$ cat config.mk
export PLATFORM = asap7
export DESIGN_NAME = multi_debouncer_flat
export DESIGN_NICKNAME = d
export VERILOG_FILES = /design/src/rtl/multi_debouncer_if.sv /design/src/rtl/multi_debouncer.sv /design/src/flat_wrapper.sv
export SDC_FILE = /design/constraint.sdc
export NUM_CORES = 1
export LEC_CHECK = 0
export ABC_AREA = 0
export BUFFER_PORTS_ARGS = -buffer_cell BUFx4_ASAP7_75t_R
export CAP_MARGIN = 10
export CELL_PAD_IN_SITES_DETAIL_PLACEMENT = 1
export CELL_PAD_IN_SITES_GLOBAL_PLACEMENT = 1
export CORE_MARGIN = 1
export CORE_UTILIZATION = 35
export CORNER = WC
export CTS_CLUSTER_SIZE = 25
export DETAILED_ROUTE_END_ITERATION = 6
export PLACE_DENSITY_LB_ADDON = 0.1
export REMOVE_ABC_BUFFERS = 1
export SLEW_MARGIN = 0
export SYNTH_ARGS = -nofsm -noshare
export SYNTH_HDL_FRONTEND = slang
export SYNTH_SLANG_ARGS = --single-unit
$ cat constraint.sdc
# times in ps, capacitances in fF
create_clock -name clk_from_divider -period 449 [get_ports clk_from_divider]
set_input_delay 22.45 -clock clk_from_divider [delete_from_list [all_inputs] [get_ports clk_from_divider]]
set_output_delay 22.45 -clock clk_from_divider [all_outputs]
set_load 5 [all_outputs]
$ cat src/rtl/multi_debouncer_if.sv
// Button/debounce bus for multi_debouncer: raw button levels in, debounced
// levels and one-tick event pulses out.
interface multi_debouncer_if #(
    parameter int CHANNELS = 4
);
    logic [CHANNELS-1:0] button;
    logic [CHANNELS-1:0] out_state;
    logic [CHANNELS-1:0] press_pulse;
    logic [CHANNELS-1:0] release_pulse;
    logic [CHANNELS-1:0] long_press;

    modport master (
        output button,
        input  out_state,
        input  press_pulse,
        input  release_pulse,
        input  long_press
    );

    modport slave (
        input  button,
        output out_state,
        output press_pulse,
        output release_pulse,
        output long_press
    );
endinterface

$ cat src/rtl/multi_debouncer.sv
// Multi-channel push-button debouncer: 2-flop sync, symmetric integrator, press/release pulses.
// Optional long-press detection when MULTI_DEBOUNCER_LONG_PRESS_EN is defined.
module multi_debouncer #(
    parameter int CHANNELS   = 4,
    parameter int SAMPLES    = 9,
    parameter int ACTIVE_LOW = 1,
    parameter int LONG_TICKS = 500
) (
    input  logic                  clk_from_divider,
    input  logic                  rst_n,
    multi_debouncer_if.slave      bus
);

    localparam int CW = $clog2(SAMPLES + 1);

    generate
        if (SAMPLES < 2 || CHANNELS < 1 || LONG_TICKS <= SAMPLES) begin : g_bad_cfg
            $fatal(1, "multi_debouncer: illegal SAMPLES/CHANNELS/LONG_TICKS combination");
        end
    endgenerate

    logic [CHANNELS-1:0] lvl;
    logic [CHANNELS-1:0] sync1_q, sync1_d;
    logic [CHANNELS-1:0] sync2_q, sync2_d;
    logic [CHANNELS-1:0] out_state_q, out_state_d;
    logic [CHANNELS-1:0] press_pulse_q, press_pulse_d;
    logic [CHANNELS-1:0] release_pulse_q, release_pulse_d;
    logic [CHANNELS-1:0] flip;
    logic [CW-1:0]       cnt_q [CHANNELS];
    logic [CW-1:0]       cnt_d [CHANNELS];

    always_comb begin
        lvl     = (ACTIVE_LOW != 0) ? ~bus.button : bus.button;
        sync1_d = lvl;
        sync2_d = sync1_q;
    end

    // Any sample agreeing with the debounced level restarts the count.
    always_comb begin
        flip = '0;
        for (int unsigned i = 0; i < CHANNELS; i++) begin
            cnt_d[i] = '0;
            if (sync2_q[i] != out_state_q[i]) begin
                if (cnt_q[i] == CW'(SAMPLES - 1)) begin
                    flip[i] = 1'b1;
                end else begin
                    cnt_d[i] = cnt_q[i] + 1'b1;
                end
            end
        end
        out_state_d     = out_state_q ^ flip;
        press_pulse_d   = flip & ~out_state_q;
        release_pulse_d = flip & out_state_q;
    end

    always_ff @(posedge clk_from_divider or negedge rst_n) begin
        if (!rst_n) begin
            sync1_q         <= '0;
            sync2_q         <= '0;
            out_state_q     <= '0;
            press_pulse_q   <= '0;
            release_pulse_q <= '0;
            for (int unsigned i = 0; i < CHANNELS; i++) begin
                cnt_q[i] <= '0;
            end
        end else begin
            sync1_q         <= sync1_d;
            sync2_q         <= sync2_d;
            out_state_q     <= out_state_d;
            press_pulse_q   <= press_pulse_d;
            release_pulse_q <= release_pulse_d;
            for (int unsigned i = 0; i < CHANNELS; i++) begin
                cnt_q[i] <= cnt_d[i];
            end
        end
    end

    assign bus.out_state     = out_state_q;
    assign bus.press_pulse   = press_pulse_q;
    assign bus.release_pulse = release_pulse_q;

`ifdef MULTI_DEBOUNCER_LONG_PRESS_EN
    localparam logic [15:0] LONG_LIM = 16'(LONG_TICKS);

    logic [15:0]         hold_q [CHANNELS];
    logic [15:0]         hold_d [CHANNELS];
    logic [CHANNELS-1:0] fired_q, fired_d;
    logic [CHANNELS-1:0] long_press_q, long_press_d;

    // Hold counter saturates at LONG_LIM; the fired flag blocks repeats until release.
    always_comb begin
        fired_d      = '0;
        long_press_d = '0;
        for (int unsigned i = 0; i < CHANNELS; i++) begin
            hold_d[i] = '0;
            if (out_state_q[i]) begin
                hold_d[i]       = (hold_q[i] == LONG_LIM) ? hold_q[i] : hold_q[i] + 16'd1;
                long_press_d[i] = (hold_q[i] == LONG_LIM - 16'd1) && !fired_q[i];
                fired_d[i]      = fired_q[i] | long_press_d[i];
            end
        end
    end

    always_ff @(posedge clk_from_divider or negedge rst_n) begin
        if (!rst_n) begin
            fired_q      <= '0;
            long_press_q <= '0;
            for (int unsigned i = 0; i < CHANNELS; i++) begin
                hold_q[i] <= '0;
            end
        end else begin
            fired_q      <= fired_d;
            long_press_q <= long_press_d;
            for (int unsigned i = 0; i < CHANNELS; i++) begin
                hold_q[i] <= hold_d[i];
            end
        end
    end

    assign bus.long_press = long_press_q;
`else
    assign bus.long_press = '0;
`endif

    a_pulse_exclusive: assert property (
        @(posedge clk_from_divider) disable iff (!rst_n)
        (press_pulse_q & release_pulse_q) == '0
    );

endmodule

$ cat src/flat_wrapper.sv
// flat-port wrapper written by rule: the top's interface ports become plain ports
module multi_debouncer_flat 
#(
    parameter int CHANNELS   = 4,
    parameter int SAMPLES    = 9,
    parameter int ACTIVE_LOW = 1,
    parameter int LONG_TICKS = 500
)
  (clk_from_divider, rst_n, bus_button, bus_out_state, bus_press_pulse, bus_release_pulse, bus_long_press);
  multi_debouncer_if #(.CHANNELS(CHANNELS)) bus_i ();
  input  logic clk_from_divider;
  input  logic rst_n;
  input wire logic [$bits(bus_i.button)-1:0] bus_button;
  output wire logic [$bits(bus_i.out_state)-1:0] bus_out_state;
  output wire logic [$bits(bus_i.press_pulse)-1:0] bus_press_pulse;
  output wire logic [$bits(bus_i.release_pulse)-1:0] bus_release_pulse;
  output wire logic [$bits(bus_i.long_press)-1:0] bus_long_press;
  assign bus_i.button = bus_button;
  assign bus_out_state = bus_i.out_state;
  assign bus_press_pulse = bus_i.press_pulse;
  assign bus_release_pulse = bus_i.release_pulse;
  assign bus_long_press = bus_i.long_press;
  multi_debouncer #(.CHANNELS(CHANNELS), .SAMPLES(SAMPLES), .ACTIVE_LOW(ACTIVE_LOW), .LONG_TICKS(LONG_TICKS)) u_core (.clk_from_divider(clk_from_divider), .rst_n(rst_n), .bus(bus_i));
endmodule
==> impl_metrics.toml, run 1 <==
[sta]
fin_skew_ps = 7.74
slew_headroom_pct = 25.0
holdWs_ps = 23.0
hold_viol = 0
fin_crit_sh_pct = 65.9
finalSetupTns_ps = 0
drv_slew = 0
max_freq_mhz = 3380
fin_crit_ps = 296
max_slew.worst_pin.slew_ps = 240
rsz0062_at_grt = "false"
setup_viol = 0

[min_path]
hold_start = "bus_button[1]"
hold_path.class = "in -> reg"

[floorplanning]
core_area_sq_um = 67.4
die_y_um = 10.4
die-area_sq_um = 107
num_rows = 30
boundaryPins = 22
start_util_pct = 36.3
fp.dieW_um = 10.4

[setup_path]
crit_chain = "INVx1 -> BUFx4"
r2r_start = "u_core.cnt_q[5]$_DFF_PN0_"
crit_family = "flip-flops"
max_stage_delay_ps = 111
cp_max_fo = 3
path_class = "reg -> out"
cp-start-kind = "flip-flop"
required_ps = 427
end_kind = "primary output"
worst-path-buf-inv = 2
cpMaxStageDelayCell = "DFFASRHQNx1"
arrival_ps = 273
startpoint = "u_core.bus.out_state[0]$_DFF_PN0_"

[grt]
grt_pass1_wl_um = 638
grt-ovfl-total = 0
grt_pass1_vias = 1482
grt_usage_pct = 4.51
grt_max_degree = 37

[logic_synthesis]
ys_seq_area_share_pct = 55.8
synth_area_sq_um = 24.5
ys_types = 23
ys_seq_elements = 36
syn_inst = 158
yosys_warnings = 1
synth_top_area_share_pct = 55.8
netlist_top_cells_area = "DFFASRHQNx1 56%, INVx1 6.1%, XOR2x2 5.2%"
synth.avg_cell_area_sq_um = 0.155
synth_top_area_cell = "DFFASRHQNx1"

[detailed_routing]
ant_nets = 0
viasPerCell = 5.16
wl_um = 364
drc = 0
drt_iter0_drc = 27
routedWlPerCell_um = 1.29
vias = 1454
first_pass_iters = 2

[status]
status = "finished clean"

[finish]
layout_common_cells = "36 x DFFASRHQNx1, 36 x TIEHIx1, 34 x INVx1"
stdcell_area_sq_um = 29.9
area_growth_pct = 22.2
antennaDiodeCount = 0
n_fill_cell = 427
final_cells = 282
nets = 228
ff_latch_area_sq_um = 13.6
multi_input_area_sq_um = 7.84
drive_gt1_share_pct = 30.6

[place]
postPlaceCellArea_sq_um = 28.2
place_congestion = 0.520
placedCellCount = 261
portBuffers = 17
place_hpwl_um = 267

[clocking]
cts_buffer_depth = 2
cts_hold_repair.buffers = 14
insertion_delay_ps = 76
cts.sinks = 36
cts_root_buffer = "BUFx2"
postCtsSetupBuffers = 0
cts-resized-gates = 0
cts_tree = "done"
path_clk_slew_ps = 48
numCtsBuffers = 5
htreeDepth = 2

[job]
cap_violations = 0

[power_and_ir_drop]
ir_worst_vdd_v = 0.00119
power.leakage_nw = 291
p_per_area_nw_per_um2 = 6340
[cells in the mapped netlist, drive strengths merged]
library cell,count
AND2,4
AND3,15
AND4,8
AO21,6
BUF,12
DFFASRHQN,36
INV,34
NAND2,7
NOR2,2
OA21,4
OA211,1
OAI21,6
OR3,5
OR4,7
OR5,1
TIEHI,1
TIELO,1
XOR2,8
[path summary, 6_finish.rpt]
check	endpoint	slack (ps)	cells after the start
worst max-delay path	bus_out_state[0]	153	2
worst min-delay path	u_core.sync1_q[1]$_DFF_PN0_	23	5
worst max register to register	u_core.cnt_q[7]$_DFF_PN0_	158	3
worst min register to register	u_core.sync2_q[2]$_DFF_PN0_	62	1
max in group asynchronous	u_core.sync1_q[3]$_DFF_PN0_	351	3
min in group asynchronous	u_core.cnt_q[14]$_DFF_PN0_	37	3
[cells by family (layout without fill, tap and decap cells)]
group	after synthesis	after routing	share of synthesized area (%)
buffers and inverters	46	72	11.7
and+or+nand+nor	49	49	19.7
DFF	36	36	55.8
other	2	40	0.358
AOI/OAI and AO/OA	17	17	7.16
xor gates and xnor gates	8	8	5.25
[registers in the layout (all words and copies together), names as in the netlist]
| signal | cells |
|---|---|
| u_core.cnt_q | 16 |
| u_core.bus.press_pulse | 4 |
| u_core.bus.release_pulse | 4 |
| u_core.bus.out_state | 4 |
| u_core.sync2_q | 4 |
| u_core.sync1_q | 4 |
[where the power goes]
part / total (mW) / internal (mW) / leakage, nW / switching, mW
Clock: 0.0405 / 0.0179 / 9.90 / 0.0226
Sequential: 0.0927 / 0.0687 / 73.9 / 0.0239
Combinational: 0.0562 / 0.0312 / 207 / 0.0248
Total: 0.189 / 0.118 / 291 / 0.0712
[layout make-up]
| type | count | area share [%] |
|---|---|---|
| inverters | 34 | 4.98 |
| repair buffers | 31 | 9.22 |
| flip-flops and latches | 36 | 45.7 |
| well taps | 60 | 5.86 |
| tie cells | 40 | 5.86 |
| multi-input cells | 74 | 26.3 |
| clock buffers | 7 | 2.15 |
[per-layer routing]
layer,GRT usage (%),up-vias,wire length [um]
M1,-,583,-
M2,8.86,820,143
M3,9.42,39,189
M4,2.01,12,18
M5,1.74,0,11
M6,0,0,0
M7,0,-,0
[through the flow]
stage | total power [mW] | util [%] | setup WS [ps]
2_1_floorplan | 0.137 | - | 169
3_3_place_gp | 0.147 | 41.9 | 164
3_5_place_dp | 0.149 | 41.9 | 159
4_1_cts | 0.191 | 44.4 | 148
5_1_grt | 0.197 | 44.4 | 138
6_report | 0.189 | 44.4 | 153
[worst register-to-register path, stage by stage (launching register included)]
cell	delay [ps]
DFFASRHQNx1	148
NAND2x2	39
AO21x1	35
AND4x2	49
No activity file was read; power rests on OpenSTA's default activity.
==> run 2, diff against run 1 <==
==> constraint.sdc (replaced) <==
# times in ps, capacitances in fF
create_clock -name clk_from_divider -period 280 [get_ports clk_from_divider]
set_input_delay 14 -clock clk_from_divider [delete_from_list [all_inputs] [get_ports clk_from_divider]]
set_output_delay 14 -clock clk_from_divider [all_outputs]
set_load 5 [all_outputs]
==> run 2 against run 1 <==
- largest power group unchanged
- largest cell class unchanged
- die area unchanged
- register-to-register slack worse by 160 ps
- setup slack worse by 150 ps
- non-clock buffer count up 23
- utilization up 3.1 points
- first-iteration DRC count up 11%
==> impl_metrics.toml, run 2 (synthesis gave the netlist of run 1 again) <==
[clocking]
htreeDepth = 2
cts_buffer_depth = 2
cts.sinks = 36
cts_tree = "done"
numCtsBuffers = 5
insertion_delay_ps = 77
cts_root_buffer = "BUFx2"
path_clk_slew_ps = 50

[finish]
nets = 251
final_util_pct = 47.4
stdcell_area_sq_um = 31.9
area_growth_pct = 30.6
final_cells = 306
n_fill_cell = 451
drive_gt1_share_pct = 39.4
antennaDiodeCount = 0
largest_reg_flops = 16
layout_common_cells = "36 x BUFx2, 36 x DFFASRHQNx1, 36 x TIEHIx1"
largest-register = "u_core.cnt_q"

[min_path]
hold_start = "bus_button[1]"
hold_path.class = "in -> reg"
hold_depth = 5

[floorplanning]
fp.dieW_um = 10.4
core_area_sq_um = 67.4
start_util_pct = 36.3
die_y_um = 10.4
die-area_sq_um = 107
num_rows = 30
boundaryPins = 22

[detailed_routing]
first_pass_iters = 3
drc = 0
wl_um = 428
viasPerCell = 5.26
ant_nets = 0
vias = 1611
routedWlPerCell_um = 1.40
m4_length_um = 26
m3_length_um = 233
drt_iter0_drc = 30
m2Wirelength_um = 156

[setup_path]
r2r_start = "u_core.bus.out_state[2]$_DFF_PN0_"
arrival_ps = 335
required_ps = 337
startpoint = "u_core.bus.out_state[2]$_DFF_PN0_"
reg2reg_depth = 3
path_class = "reg -> reg"
cp_max_fo = 4
cp-start-kind = "flip-flop"
end_kind = "flip-flop"

[place]
place_congestion = 0.549
dp_slack_ps = -5.19
placedCellCount = 273
portBuffers = 17
place_hpwl_um = 293
postPlaceCellArea_sq_um = 29.2

[grt]
grt-ovfl-total = 0
grt_pass1_wl_um = 729
grt_max_degree = 37
grt_pass1_vias = 1651
grt_usage_pct = 5.27

[sta]
fin_crit_ps = 278
holdWs_ps = 13.6
drv_slew = 0
setup_viol = 0
finalSetupTns_ps = 0
max_freq_mhz = 3600
rsz0062_at_grt = "true"
fin_skew_ps = 6.81
slew_headroom_pct = 25.2
timing.final.ws_setup_ps = 1.90
fin_crit_sh_pct = 99.3
hold_viol = 0
max_slew.worst_pin.slew_ps = 240

[power_and_ir_drop]
total_power_mw = 0.336
p_per_area_nw_per_um2 = 10500
ir_worst_vdd_v = 0.00208
power.leakage_nw = 333

[status]
status = "finished clean"

[job]
cap_violations = 0
-- run 2: cell types whose count changed in the layout (fill, tap and decap cells not counted), sizes merged --
| cell | previous run | this run |
|---|---|---|
| BUF | 38 | 62 |
-- run 2: worst paths after layout --
kind                                                        to  slack [ps]
max                                  u_core.cnt_q[7]$_DFF_PN0_           2
min                                u_core.sync1_q[1]$_DFF_PN0_          14
max reg2reg                          u_core.cnt_q[7]$_DFF_PN0_           2
min reg2reg                        u_core.sync2_q[2]$_DFF_PN0_          62
max in group asynchronous  u_core.bus.press_pulse[3]$_DFF_PN0_         192
min in group asynchronous           u_core.cnt_q[13]$_DFF_PN0_          31
-- run 2: repair_timing --
item                                   in CTS  in global routing
hold buffers                               14                  0
setup buffers                               6                  5
pin swaps                                   0                  1
setup endpoints to repair                   6                 13
endpoints found under the hold margin      40                  0
gates resized for setup                     1                 10
-- run 2: per-layer routing --
layer / share of wire [%] / up-vias / GRT usage [%]
M7: 0 / - / 0
M6: 0 / 0 / 0
M5: 2.8 / 0 / 1.82
M4: 6.1 / 14 / 2.12
M3: 54 / 64 / 11.6
M2: 36 / 903 / 10.0
M1: - / 630 / -
-- run 2: final cells by class --
cell class | count | area, sq um | area share (%)
flip-flops and latches | 36 | 13.6 | 42.7
multi-input cells | 74 | 7.84 | 24.6
tie cells | 40 | 1.75 | 5.48
repair buffers | 54 | 4.71 | 14.7
well taps | 60 | 1.75 | 5.48
inverters | 34 | 1.56 | 4.88
clock buffers | 8 | 0.685 | 2.15
-- run 2: critical path: stages, from the launching register on --
cell         delay, ps
DFFASRHQNx1        108
BUFx3               40
XOR2x2              58
AND4x2              52
-- run 2: power by group --
part | total, mW | internal, mW | leakage (nW) | switching (mW)
sequential | 0.136 | 0.110 | 73.9 | 0.0260
combinational | 0.133 | 0.0722 | 249 | 0.0607
clock | 0.0667 | 0.0290 | 9.90 | 0.0377
total | 0.336 | 0.211 | 333 | 0.124
==> run 3, diff against run 2 <==
--- a/config.mk
+++ b/config.mk
@@ -10,7 +10,7 @@
 export CAP_MARGIN = 10
 export CELL_PAD_IN_SITES_DETAIL_PLACEMENT = 1
 export CELL_PAD_IN_SITES_GLOBAL_PLACEMENT = 1
-export CORE_MARGIN = 1
+export CORE_MARGIN = 3
 export CORE_UTILIZATION = 35
 export CORNER = WC
 export CTS_CLUSTER_SIZE = 25
==> run 3 against run 2 <==
- the run now ends with setup timing unresolved
- setup slack worse by 11 ps
- largest cell class unchanged
- critical path depth stayed put
- clock skew grew 0.25 ps
- die area increased by 92%
- non-clock buffer count grew 1
==> impl_metrics.toml, run 3 (synthesis gave the netlist of run 1 again) <==
[setup_path]
cp-start-kind = "flip-flop"
arrival_ps = 338
path_class = "reg -> reg"
cp_max_fo = 4
required_ps = 329
end_kind = "flip-flop"

[detailed_routing]
drt_iter0_drc = 11
wl_um = 439
vias = 1585
drc = 0
routedWlPerCell_um = 1.43
first_pass_iters = 3
viasPerCell = 5.18
ant_nets = 0

[floorplanning]
die_y_um = 14.4
fp.dieW_um = 14.4
start_util_pct = 36.3
die-area_sq_um = 206
num_rows = 30
boundaryPins = 22
core_area_sq_um = 67.4

[finish]
largest_reg_flops = 16
antennaDiodeCount = 0
nets = 252
area_growth_pct = 30.3
largest-register = "u_core.cnt_q"
stdcell_area_sq_um = 31.9
layout_common_cells = "36 x DFFASRHQNx1, 36 x TIEHIx1, 33 x BUFx2"
n_fill_cell = 460
ff_latch_area_sq_um = 13.6
drive_gt1_share_pct = 38.2
multi_input_area_sq_um = 7.84
final_util_pct = 47.3

[power_and_ir_drop]
power.leakage_nw = 330
ir_worst_vdd_v = 0.00283
p_per_area_nw_per_um2 = 10400

[clocking]
htreeDepth = 2
insertion_delay_ps = 76
cts_tree = "done"
path_clk_slew_ps = 49
numCtsBuffers = 5
cts.sinks = 36
cts_root_buffer = "BUFx2"
cts_buffer_depth = 2

[sta]
drv_slew = 0
fin_crit_ps = 289
holdWs_ps = 13.8
timing.final.ws_setup_ps = -8.78
max_freq_mhz = 3460
max_slew.worst_pin.slew_ps = 244
hold_viol = 0
fin_skew_ps = 7.06
slew_headroom_pct = 23.8
fin_crit_sh_pct = 103
rsz0062_at_grt = "true"
setup_viol = 1

[status]
violations = "setup timing"
status = "finished with violations"

[min_path]
hold_path.class = "in -> reg"

[grt]
grt_max_degree = 37
grt_pass1_wl_um = 721
grt-ovfl-total = 0
grt_usage_pct = 2.65
grt_pass1_vias = 1601

[place]
place_hpwl_um = 328
postPlaceCellArea_sq_um = 29.2
place_congestion = 0.500
portBuffers = 17

[job]
cap_violations = 0
## run 3: cell types whose count changed in the layout (fill, tap and decap cells not counted)
cell / change
BUFx3: +5
BUFx2: -3
INVx1: +3
INVx2: -3
BUFx6f: -2
BUFx10: +1
BUFx8: -1
## run 3: worst paths after layout
path                                                            end  cells after the start                               from  slack (ps)
worst max-delay path                     u_core.cnt_q[11]$_DFF_PN0_                      3  u_core.bus.out_state[1]$_DFF_PN0_          -9
worst min-delay path                    u_core.sync1_q[3]$_DFF_PN0_                      5                      bus_button[3]          14
worst max register to register           u_core.cnt_q[11]$_DFF_PN0_                      3  u_core.bus.out_state[1]$_DFF_PN0_          -9
worst min register to register          u_core.sync2_q[0]$_DFF_PN0_                      1        u_core.sync1_q[0]$_DFF_PN0_          62
max in group asynchronous                u_core.cnt_q[13]$_DFF_PN0_                      3                              rst_n         188
min in group asynchronous       u_core.bus.press_pulse[1]$_DFF_PN0_                      3                              rst_n          28
## run 3: layer usage
| metal | GRT usage (%) | part of all wire [%] | wire length [um] | up-vias |
|---|---|---|---|---|
| M1 | - | - | - | 631 |
| M2 | 5.15 | 40 | 176 | 881 |
| M3 | 5.34 | 49 | 213 | 61 |
| M4 | 1.45 | 7.7 | 34 | 12 |
| M5 | 0.958 | 3.2 | 14 | 0 |
| M6 | 0 | 0 | 0 | 0 |
| M7 | 0 | 0 | 0 | - |
## run 3: area by class of cell
cell class	instances	share of cell area, %
sequential	36	42.8
multi-input combinational	74	24.6
timing repair buffer	55	14.8
tap	60	5.49
tie	40	5.49
inverter	34	4.76
clock buffer	7	2.01
## run 3: power breakdown
group,internal (mW),switching (mW)
Sequential,0.110,0.0215
Clock,0.0287,0.0366
Combinational,0.0715,0.0637
## run 3: timing repair
action / 4_1_cts / 5_1_grt
hold buffers: 14 / 0
endpoints found under the hold margin: 40 / 0
gates resized for setup: 3 / 6
setup buffers: 7 / 4
setup endpoints to repair: 8 / 11
pin swaps: 0 / 1
## run 3: metrics by stage
stage | cells | worst slack (ps) | power [mW] | setup TNS [ps]
2_1_floorplan | 184 | -0.496 | 0.220 | -0.992
3_3_place_gp | 274 | 4.30 | 0.247 | 0
3_5_place_dp | 274 | -0.355 | 0.250 | -0.355
4_1_cts | 302 | 0.126 | 0.326 | 0
5_1_grt | 306 | -9.36 | 0.346 | -34.1
6_report | 306 | -8.78 | 0.332 | -8.78
## run 3: worst max-delay path: stages, from the launching register on
cell and delay (ps):
DFFASRHQNx1 111, BUFx3 41, XOR2x2 58, AND4x2 51
